$ cat config.mk
export PLATFORM = ihp-sg13g2
export DESIGN_NAME = dmem_arbiter
export DESIGN_NICKNAME = d
export VERILOG_FILES = /design/src/rtl/dmem_arbiter.sv
export SDC_FILE = /design/constraint.sdc
export NUM_CORES = 1
export LEC_CHECK = 0
export ABC_AREA = 1
export ABC_CLOCK_PERIOD_IN_PS = 1160
export BUFFER_PORTS_ARGS = -buffer_cell sg13g2_buf_4
export CORE_ASPECT_RATIO = 2
export CORE_MARGIN = 22
export CORE_UTILIZATION = 46
export DETAILED_ROUTE_END_ITERATION = 10
export GPL_TIMING_DRIVEN = 0
export PLACE_DENSITY = 0.77
export SKIP_CTS_REPAIR_TIMING = 1
export SYNTH_ARGS = -nofsm -noshare
export SYNTH_HDL_FRONTEND = slang
export SYNTH_SLANG_ARGS = --single-unit
$ cat constraint.sdc
create_clock -name i_clk -period 1.16 [get_ports i_clk]
set_input_delay 0.116 -clock i_clk [delete_from_list [all_inputs] [get_ports i_clk]]
set_output_delay 0.116 -clock i_clk [all_outputs]
set_load 0.01 [all_outputs]
$ cat src/rtl/dmem_arbiter.sv
// Data-memory port arbiter: shares one ready/ack memory port between the core
// load/store path and a debug/loader port, with starvation guard and timeout.
module dmem_arbiter #(
  parameter int ADDR_W       = 16,
  parameter int DBG_MAX_WAIT = 4,
  parameter int TIMEOUT      = 255
) (
  input  logic              i_clk,
  input  logic              i_reset,
  input  logic              i_core_req,
  input  logic              i_core_we,
  input  logic [ADDR_W-1:0] i_core_addr,
  input  logic [31:0]       i_core_wdata,
  input  logic [3:0]        i_core_bmask,
  output logic              o_core_stall,
  output logic              o_core_done,
  output logic [31:0]       o_core_rdata,
  input  logic              i_dbg_req,
  input  logic              i_dbg_we,
  input  logic [ADDR_W-1:0] i_dbg_addr,
  input  logic [31:0]       i_dbg_wdata,
  output logic              o_dbg_gnt,
  output logic              o_dbg_rvalid,
  output logic [31:0]       o_dbg_rdata,
  output logic              o_mem_req,
  output logic              o_mem_we,
  output logic [ADDR_W-1:0] o_mem_addr,
  output logic [31:0]       o_mem_wdata,
  output logic [3:0]        o_mem_bmask,
  input  logic              i_mem_ack,
  input  logic [31:0]       i_mem_rdata,
  output logic              o_err
);

  // state  | meaning
  // S_IDLE | arbitrate between core and debug, latch the winner's payload
  // S_BUSY | memory request held with stable payload, waiting for ack/timeout
  // S_RESP | single completion cycle toward the owner, no arbitration

  localparam int SW = (DBG_MAX_WAIT > 0) ? $clog2(DBG_MAX_WAIT + 1) : 1;
  localparam int TW = (TIMEOUT > 1) ? $clog2(TIMEOUT + 1) : 1;

  typedef enum logic [1:0] {
    S_IDLE = 2'd0,
    S_BUSY = 2'd1,
    S_RESP = 2'd2
  } state_t;

  state_t            state_q, state_d;
  logic              owner_dbg_q;
  logic [SW-1:0]     starv_q;
  logic [TW-1:0]     tmo_q;
  logic              mem_req_q;
  logic              mem_we_q;
  logic [ADDR_W-1:0] mem_addr_q;
  logic [31:0]       mem_wdata_q;
  logic [3:0]        mem_bmask_q;
  logic              core_done_q;
  logic              dbg_rvalid_q;
  logic              err_q;
  logic [31:0]       core_rdata_q;
  logic [31:0]       dbg_rdata_q;

  logic              grant_core;
  logic              grant_dbg;
  logic              to_resp;
  logic              timed_out;
  logic [31:0]       resp_data;

  always_comb begin
    state_d    = state_q;
    grant_core = 1'b0;
    grant_dbg  = 1'b0;
    to_resp    = 1'b0;
    timed_out  = 1'b0;
    case (state_q)
      S_IDLE: begin
        if (i_dbg_req && (starv_q == SW'(DBG_MAX_WAIT))) grant_dbg = 1'b1;
        else if (i_core_req)                             grant_core = 1'b1;
        else if (i_dbg_req)                              grant_dbg = 1'b1;
        if (grant_core || grant_dbg) state_d = S_BUSY;
      end
      S_BUSY: begin
        if (i_mem_ack) begin
          to_resp = 1'b1;
        end else if (tmo_q == '0) begin
          to_resp   = 1'b1;
          timed_out = 1'b1;
        end
        if (to_resp) state_d = S_RESP;
      end
      S_RESP:  state_d = S_IDLE;
      default: state_d = S_IDLE;
    endcase
  end

  assign resp_data = i_mem_ack ? i_mem_rdata : 32'hDEAD_BEEF;

  always_ff @(posedge i_clk) begin
    if (i_reset) begin
      state_q      <= S_IDLE;
      owner_dbg_q  <= 1'b0;
      starv_q      <= '0;
      tmo_q        <= '0;
      mem_req_q    <= 1'b0;
      mem_we_q     <= 1'b0;
      mem_addr_q   <= '0;
      mem_wdata_q  <= '0;
      mem_bmask_q  <= '0;
      core_done_q  <= 1'b0;
      dbg_rvalid_q <= 1'b0;
      err_q        <= 1'b0;
      core_rdata_q <= '0;
      dbg_rdata_q  <= '0;
    end else begin
      state_q      <= state_d;
      core_done_q  <= 1'b0;
      dbg_rvalid_q <= 1'b0;
      err_q        <= 1'b0;

      if (grant_core || grant_dbg) begin
        owner_dbg_q <= grant_dbg;
        mem_req_q   <= 1'b1;
        tmo_q       <= TW'(TIMEOUT - 1);
        if (grant_dbg) begin
          mem_we_q    <= i_dbg_we;
          mem_addr_q  <= i_dbg_addr;
          mem_wdata_q <= i_dbg_wdata;
          mem_bmask_q <= 4'hF;
        end else begin
          mem_we_q    <= i_core_we;
          mem_addr_q  <= i_core_addr;
          mem_wdata_q <= i_core_wdata;
          mem_bmask_q <= i_core_bmask;
        end
      end

      // Starvation guard only counts core wins that actually made debug wait.
      if (grant_dbg)
        starv_q <= '0;
      else if (grant_core && i_dbg_req && (starv_q != SW'(DBG_MAX_WAIT)))
        starv_q <= starv_q + 1'b1;

      if ((state_q == S_BUSY) && !to_resp)
        tmo_q <= tmo_q - 1'b1;

      if (to_resp) begin
        mem_req_q <= 1'b0;
        err_q     <= timed_out;
        if (owner_dbg_q) begin
          dbg_rvalid_q <= 1'b1;
          dbg_rdata_q  <= resp_data;
        end else begin
          core_done_q  <= 1'b1;
          core_rdata_q <= resp_data;
        end
      end
    end
  end

  assign o_dbg_gnt    = grant_dbg & ~i_reset;
  assign o_core_done  = core_done_q;
  assign o_core_rdata = core_rdata_q;
  assign o_core_stall = i_core_req & ~core_done_q;
  assign o_dbg_rvalid = dbg_rvalid_q;
  assign o_dbg_rdata  = dbg_rdata_q;
  assign o_mem_req    = mem_req_q;
  assign o_mem_we     = mem_we_q;
  assign o_mem_addr   = mem_addr_q;
  assign o_mem_wdata  = mem_wdata_q;
  assign o_mem_bmask  = mem_bmask_q;
  assign o_err        = err_q;

endmodule
# [After elaboration in Yosys (flattened, before gate mapping)]
# Cells that the tools add are included.
[op_classes] n_reduce_logical=17 mux=25 n_bitwise=7 add_sub_neg=2 n_eq_ne=5
[ops] op="two-way mux 32 bit" count=2
[ops] op="two-way mux 1 bit" count=16
[ops] op="two-way mux 16 bit" count=1
[ops] op="two-way mux 8 bit" count=2
[ops] op="logical NOT 8 bit" count=1
[ops] op="subtractor 8 x 1 -> 8 bit (second input constant)" count=1
[ops] op="AND reduction 2 bit" count=3
[ops] op="OR reduction 2 bit" count=3
[ops] op="inverter 1 bit" count=5
[ops] op="logical AND 1 bit" count=4
[ops] op="two-way mux 2 bit" count=2
[ops] op="two-way mux 4 bit" count=1
[ops] op="one-hot mux 2 bit (2 select lines)" count=1
[ops] op="OR reduction 4 bit" count=1
[ops] op="adder 3 x 1 -> 3 bit (second input constant)" count=1
[ops] op="== test 3 bit (second input constant)" count=1
[ops] op="!= test 3 bit (second input constant)" count=1
[ops] op="AND 1 bit" count=2
[ops] op="== test 2 x 1 -> 1 bit (second input constant)" count=1
[ops] op="logical NOT 2 bit" count=1
[ops] op="logical OR 1 bit" count=2
[ops] op="!= test 2 x 1 -> 1 bit (second input constant)" count=1
[ops] op="!= test 2 bit (second input constant)" count=1
[ops] op="nonzero test 2 bit" count=1
[ops] op="logical NOT 1 bit" count=1
[word_totals] register_bits=135 in_bits=139 out_inout_bits=123 wordCells=70

# [Depth between registers and ports, before layout]
# Gate-level depths: netlist of the first run.
[logic_depth] ltp_word=8 ltp_mapped=10 ltp_nobuf=10

# [Least setup slack after synthesis of the first run]
# Ideal clock, no wire load.
[synth_timing] path_kind="reg2reg" startpoint="register tmo_q[0]" endpoint="register dbg_rdata_q[18], in the netlist o_dbg_rdata[18]" synth_period_minus_slack_ps=1251 arrival_ps=1128 stages_incl_launch_ff=10 n_path_buf=2 t_required_ps=1037 setup_time_ps=123 path_slack_ps=-91 cell_sequence="dfrbpq_1 nor2_2 nand3_1 nor3_2 nand3_1 nand2_2 nand3_1 buf_4 buf_4 a21oi_1"
[synth_via] elab_chain_cells=6
[synth_rtl] item="start: declaration" line="52" rtl="logic [TW-1:0] tmo_q;"
[synth_rtl] item="start signal: assignment" line="124" rtl="tmo_q <= TW'(TIMEOUT - 1);"
[synth_rtl] item="start signal: assignment" line="145" rtl="tmo_q <= tmo_q - 1'b1;"
[synth_rtl] item="logical NOT 8 bit" line="86" rtl="end else if (tmo_q == '0) begin"
[synth_rtl] item="two-way mux 1 bit" line="86"
[synth_rtl] item="two-way mux 1 bit" line="84" rtl="if (i_mem_ack) begin"
[synth_rtl] item="two-way mux 1 bit (2 in series)" line="76" rtl="case (state_q)"
[synth_rtl] item="AND reduction 2 bit (no line)"
[synth_rtl] item="end signal: assignment" line="152" rtl="dbg_rdata_q <= resp_data;"
[synth_rtl] item="end: declaration" line="62" rtl="logic [31:0] dbg_rdata_q;"
# Every way passes these cells. The select of a mux whose other input is x is not followed.
# A chain may end at the register's enable or synchronous reset.

# [Final worst setup path of the first run]
[layout_timing] startpoint="register tmo_q[1]" endpoint="register dbg_rdata_q[2], in the netlist o_dbg_rdata[2]"
# Same word-level chain as after synthesis.

==> results of run 1 <==
==> path summary, 6_finish.rpt <==
| path | start | end | slack (ps) | cells after the start |
|---|---|---|---|---|
| hold / removal | i_mem_rdata[17] | o_core_rdata[17] | 8 | 4 |
| setup reg to reg | tmo_q[1] | o_dbg_rdata[2] | -510 | 11 |
| setup / recovery | tmo_q[1] | o_dbg_rdata[2] | -510 | 11 |
| hold reg to reg | o_dbg_rdata[13] | o_dbg_rdata[13] | 290 | 2 |
==> worst max-delay path, cell delays in order, from the launching register on <==
cell,delay [ps]
dfrbpq_2,200
nor2_2,90
nand3_1,200
nor3_2,190
nand3_1,160
nand2_2,90
nand3_1,120
buf_4,130
buf_16,80
buf_2,90
buf_8,80
a21oi_1,100
==> placed cells by master, fill, tap and decap left out, drive strengths merged <==
master	n
xor2	2
nor2	43
dlygate4sd3	106
xnor2	3
dfrbpq	135
tiehi	135
a21oi	158
nand3	11
inv	99
or2	1
buf	492
nand4	58
nor4	1
nor2b	11
o21ai	58
nand2	155
and2	1
nor3	3
==> report_power, final <==
| group | switching, W | internal (W) | total (W) |
|---|---|---|---|
| Clock | 0.00188 | 0.00411 | 0.00600 |
| Sequential | 0.000183 | 0.00679 | 0.00697 |
| Combinational | 0.00137 | 0.00147 | 0.00284 |
==> area by class of cell <==
| class | count | area (sq um) | share of cell area [%] |
|---|---|---|---|
| plain buffers | 65 | 934 | 4.00 |
| clock buffers | 50 | 1510 | 6.47 |
| clock inverters | 7 | 38.1 | 0.163 |
| inverters | 92 | 537 | 2.30 |
| multi-input cells | 505 | 5150 | 22.0 |
| flip-flops and latches | 135 | 6620 | 28.4 |
| tie cells | 135 | 980 | 4.20 |
| repair buffers | 483 | 7580 | 32.5 |
==> registers in the layout, summed over array words and instances (netlist names), 2 cells and up <==
register and count:
o_core_rdata 32, o_dbg_rdata 32, o_mem_addr 16, o_mem_bmask 4
o_mem_wdata 32, starv_q 3, state_q 2, tmo_q 8
==> layer usage <==
metal	part of all wire (%)	track usage, %	up-vias
Metal1	-	-	3967
Metal2	49	29.1	4387
Metal5	0.15	0	-
Metal3	39	17.4	730
Metal4	11	0.520	10
==> through the flow <==
step	setup WS, ps	instances
6_report	-512	1472
2_1_floorplan	-80.6	933
3_5_place_dp	-738	1255
4_1_cts	-753	1312
3_3_place_gp	-306	1193
5_1_grt	-610	1472
==> logic make-up (layout without fill, tap and decap cells) <==
logic type	count (synthesis)	in the layout
compound gates	216	216
xor+xnor	5	5
buf+inv	158	697
flops	135	135
other cells	1	135
simple gates	284	284
==> metrics.txt, run 1 <==
outcome complete, but fails checks; failing checks fanout limit, setup timing; # diodes 0; HP Class in2reg; hpwl dp 29600 um; Max Clock Freq 0.598 GHz; vias in the first global route 7122; Clock Root Buffer buf_8; syn avg cell area 15.0 sq um; Tap Count 0; max_cap viols 0; clock slew at reported path FFs 30 ps; vias per cell 6.18; H-Tree Depth 5; CP Capture Type flop; final core utilization 90.5%; Die ar. 0.0431 sq mm; Hold Slack slightly below 8 ps; Synth Instances roughly 800; pin count of the biggest net entering global routing 17; WL Metal4 about 5900 um; final clock skew roughly 12 ps; max-fanout violation count 1; die width 158 um; Synth Flop Type dfrbpq_1; DR WL Metal3 about 20000 um; Row Count 60; Compound-Gate Fraction of Synth Area 16.3%; sequential area share after synthesis 55.0%; Power Density 677 mW/mm^2; total power 0.0158 W; setup_tns -44150 ps; Vias 9094; CTS Buffer Depth 3; combinational family with the most area after synthesis simple AND/OR/NAND/NOR gates; Final Cell Area ~0.023 sq mm; Skew-Pair Late Insertion Delay 370 ps; GRT Residual Overflow 0; Num CTS Buffers 49; Detailed Routing Iterations Pass 1 5; IO Port Bufs 260; Final min period 1670 ps; starting density of the core a little under half; final RePlAce weighted congestion between 0.6 and 0.7; DP Area 0.0172 sq mm; First DRT Iteration DRCs 909; ANT nets after route 0; CP Max Fanout 6; Metal2 wire length around 26000 um; Final nets roughly 1600; Yosys warnings 1; first-pass GRT wire length 52900 um; Num Clock Sinks approximately 140; RSZ-0062 raised after global routing true; Max rail drop VDD 16.0 mV; # DRC 0; Layout fillers 622; synth top area cells dfrbpq_1 (55%), a21oi_1 (12%), nand2_1 (9.1%); Synth area leader dfrbpq_1; io pins 262; area of the core 0.0258 sq mm; cell area after synthesis 0.0120 sq mm; CTS tree built; LEAKAGE around 470 nW; final period utilization 144%; area share of the largest cell type after synthesis 55.0%; top cells by count, synth a21oi_1 (158), nand2_1 (151), dfrbpq_1 (135), inv_1 (91), buf_1 (60); Critical Path AT 1890 ps; CP startpoint kind flop; synthesis-to-layout area growth 94.3%; simple-gate share of the synthesized area 19.6%; final setup violation count 132; antenna violations before repair 0; Die Y 273 um; cell with the most instances after synthesis a21oi_1; final wirelength around 52000 um; Slew @ Worst Pin around 270 ps; Seq cells post-synth 135; share of cells above drive strength 1 38.0%; final hold vios 0; DR WL/cell 35.4 um; xor/xnor cell area share of the yosys netlist 0.604%; Final Max Slew Viols 0; critical path class reg2reg; Tot GR Track Use about 11%; multiplexer share of the synthesized area 0%; Synth cell types 23; setup ws final -512 ps; Slew HR 89.2%; Crit path required time approximately 1400 ps
Power figures use the tool's default switching activity.
==> run 2: changes to the inputs <==
--- a/config.mk
+++ b/config.mk
@@ -8,9 +8,11 @@
 export ABC_AREA = 1
 export ABC_CLOCK_PERIOD_IN_PS = 1160
 export BUFFER_PORTS_ARGS = -buffer_cell sg13g2_buf_4
+export CELL_PAD_IN_SITES_DETAIL_PLACEMENT = 0
+export CELL_PAD_IN_SITES_GLOBAL_PLACEMENT = 1
 export CORE_ASPECT_RATIO = 2
 export CORE_MARGIN = 22
-export CORE_UTILIZATION = 46
+export CORE_UTILIZATION = 35
 export DETAILED_ROUTE_END_ITERATION = 10
 export GPL_TIMING_DRIVEN = 0
 export PLACE_DENSITY = 0.77
==> run 2 against run 1 <==
The run still ends with fanout limit, setup timing unresolved. Setup slack gained 130 ps. Worst hold slack gained 2.3 ps. Non-clock buffer count shrank 10. Die area grew 24%. Clock skew shrank 1.9 ps. Highest routed layer is now Metal4.
==> metrics.txt, run 2 (synthesis results as in run 1) <==
max_cap viols 0 (unchanged); area occupied by registers 0.00662 sq mm (unchanged); Detailed Routing Iterations Pass 1 4 (was 5); LEAKAGE 926 nW (was 468 nW); failing checks fanout limit, setup timing (unchanged); GRT Residual Overflow 0 (unchanged); placed insts 1255 (unchanged); setup ws final -384 ps (was -512 ps); final hold vios 0 (unchanged); critical path class reg2reg (unchanged); outcome complete, but fails checks (unchanged); Final Max Slew Viols 0 (unchanged); Num CTS Buffers 49 (unchanged); CP Max Fanout 8 (was 6); clock slew at reported path FFs 20 ps (was 30 ps); final clock skew 9.65 ps (was 11.6 ps); IO Port Bufs 260 (unchanged); area of the core 0.0341 sq mm (was 0.0258 sq mm); DR WL/cell 29.4 um (was 35.4 um); share of cells above drive strength 1 37.6% (was 38.0%); Skew-Pair Late Insertion Delay 370 ps (about the same); First DRT Iteration DRCs 455 (was 909); RSZ-0062 raised after global routing true (unchanged); slowest CP cell dfrbpq_2 (unchanged); multi-input logic area 0.00513 sq mm (was 0.00515 sq mm); hpwl dp 31200 um (was 29600 um); vias in the first global route 7131 (was 7122); Hold Slack 10.2 ps (was 7.87 ps); max-fanout violation count 1 (unchanged); final setup violation count 115 (was 132); final period utilization 133% (was 144%); Clock Root Buffer buf_8 (unchanged); Final min period 1540 ps (was 1670 ps); Max rail drop VDD 25.8 mV (was 16.0 mV); pin count of the biggest net entering global routing 17 (unchanged); FF-to-FF setup slack -380 ps (was -510 ps); io pins 262 (unchanged); synthesis-to-layout area growth 93.7% (was 94.3%); setup_tns -28790 ps (was -44150 ps); final non-filler cell total 1462 (was 1472); Crit path required time 1400 ps (was 1380 ps); Layout fillers 1575 (was 622); critical path, cell by cell nor2_2 -> nand3_1 -> buf_4 -> nor3_2 -> nand3_1 -> nand2_2 -> nand3_1 -> buf_4 -> buf_16 -> buf_16 -> buf_16 -> a21oi_2 (was nor2_2 -> nand3_1 -> nor3_2 -> nand3_1 -> nand2_2 -> nand3_1 -> buf_4 -> buf_16 -> buf_2 -> buf_8 -> a21oi_1); # diodes 0 (unchanged); CP startpoint kind flop (unchanged); Slew @ Worst Pin 276 ps (was 270 ps); die width 175 um (was 158 um); final wirelength 42900 um (was 52100 um); Tot GR Track Use 9.59% (was 11.4%); most common cell after layout, fill and taps aside buf_4 (unchanged); starting density of the core 35.3% (was 46.6%); Critical Path AT 1790 ps (was 1890 ps); first-pass GRT wire length 55200 um (was 52900 um); # DRC 0 (unchanged); Vias 7828 (was 9094); Die ar. 0.0536 sq mm (was 0.0431 sq mm); H-Tree Depth 5 (unchanged); ANT nets after route 0 (unchanged); Final nets 1595 (was 1605); Row Count 69 (was 60); CP Capture Type flop (unchanged); CTS Buffer Depth 3 (unchanged); slowest stage delay, CP 190 ps (was 200 ps); Tap Count 0 (unchanged); Die Y 306 um (was 273 um); CTS tree built (unchanged); Power Density 666 mW/mm^2 (was 677 mW/mm^2); Max Clock Freq 0.648 GHz (was 0.598 GHz); commonest non-fill, non-tap cells in the layout buf_4 (268), tiehi (135), dfrbpq_1 (131), nand2_1 (129), a21oi_2 (118) (was buf_4 (266), tiehi (135), dfrbpq_1 (131), nand2_1 (108), dlygate4sd3_1 (106)); final RePlAce weighted congestion 0.599 (was 0.605); Slew HR 89.0% (was 89.2%); Num Clock Sinks 135 (unchanged); HP Class in2reg (unchanged); antenna violations before repair 0 (unchanged); total power 0.0155 W (was 0.0158 W); vias per cell 5.35 (was 6.18); final core utilization 68.4% (was 90.5%)
[run 2: metal layers]
layer / share of wire [%] / track usage [%] / vias up / routed length, um
Metal1: - / - / 3942 / -
Metal2: 56 / 25.2 / 3665 / 24000
Metal4: 4.7 / 0.627 / 0 / 2040
Metal5: 0 / 0 / - / 0
Metal3: 39 / 14.0 / 221 / 16900
[run 2: metrics by stage]
step / area (sq um) / setup slack (ps)
final: 23300 / -384
after global routing: 23300 / -477
after CTS: 18800 / -765
after detailed placement: 17200 / -763
after global placement: 16800 / -369
after floorplan: 13000 / -80.6
[run 2: report_power, final]
group	internal [W]	switching [W]
clock network	0.00411	0.00178
logic	0.00146	0.00122
registers	0.00679	0.000149
total	0.0124	0.00315
[run 2: worst paths after layout]
kind / from / to / cells past startpoint
worst max-delay path: tmo_q[1] / o_dbg_rdata[23] / 12
worst min register to register: o_core_rdata[10] / o_core_rdata[10] / 2
worst min-delay path: i_mem_rdata[14] / o_dbg_rdata[14] / 4
worst max register to register: tmo_q[1] / o_dbg_rdata[23] / 12
[run 2: final cells by class]
cell class,count,share of cell area (%)
Multi-Input combinational cell,505,22.0
Clock buffer,50,6.49
Inverter,92,2.29
Sequential cell,135,28.4
Timing Repair Buffer,472,31.9
Clock inverter,7,0.164
Buffer,66,4.43
Tie cell,135,4.21
[run 2: worst max-delay path, delay by kind of cell (launching register included)]
| kind | cells | cell delay [ps] |
|---|---|---|
| AND/OR/NAND/NOR | 6 | 690 |
| buffers and inverters | 5 | 460 |
| flip-flops | 1 | 190 |
| AO/OA/AOI/OAI | 1 | 70 |
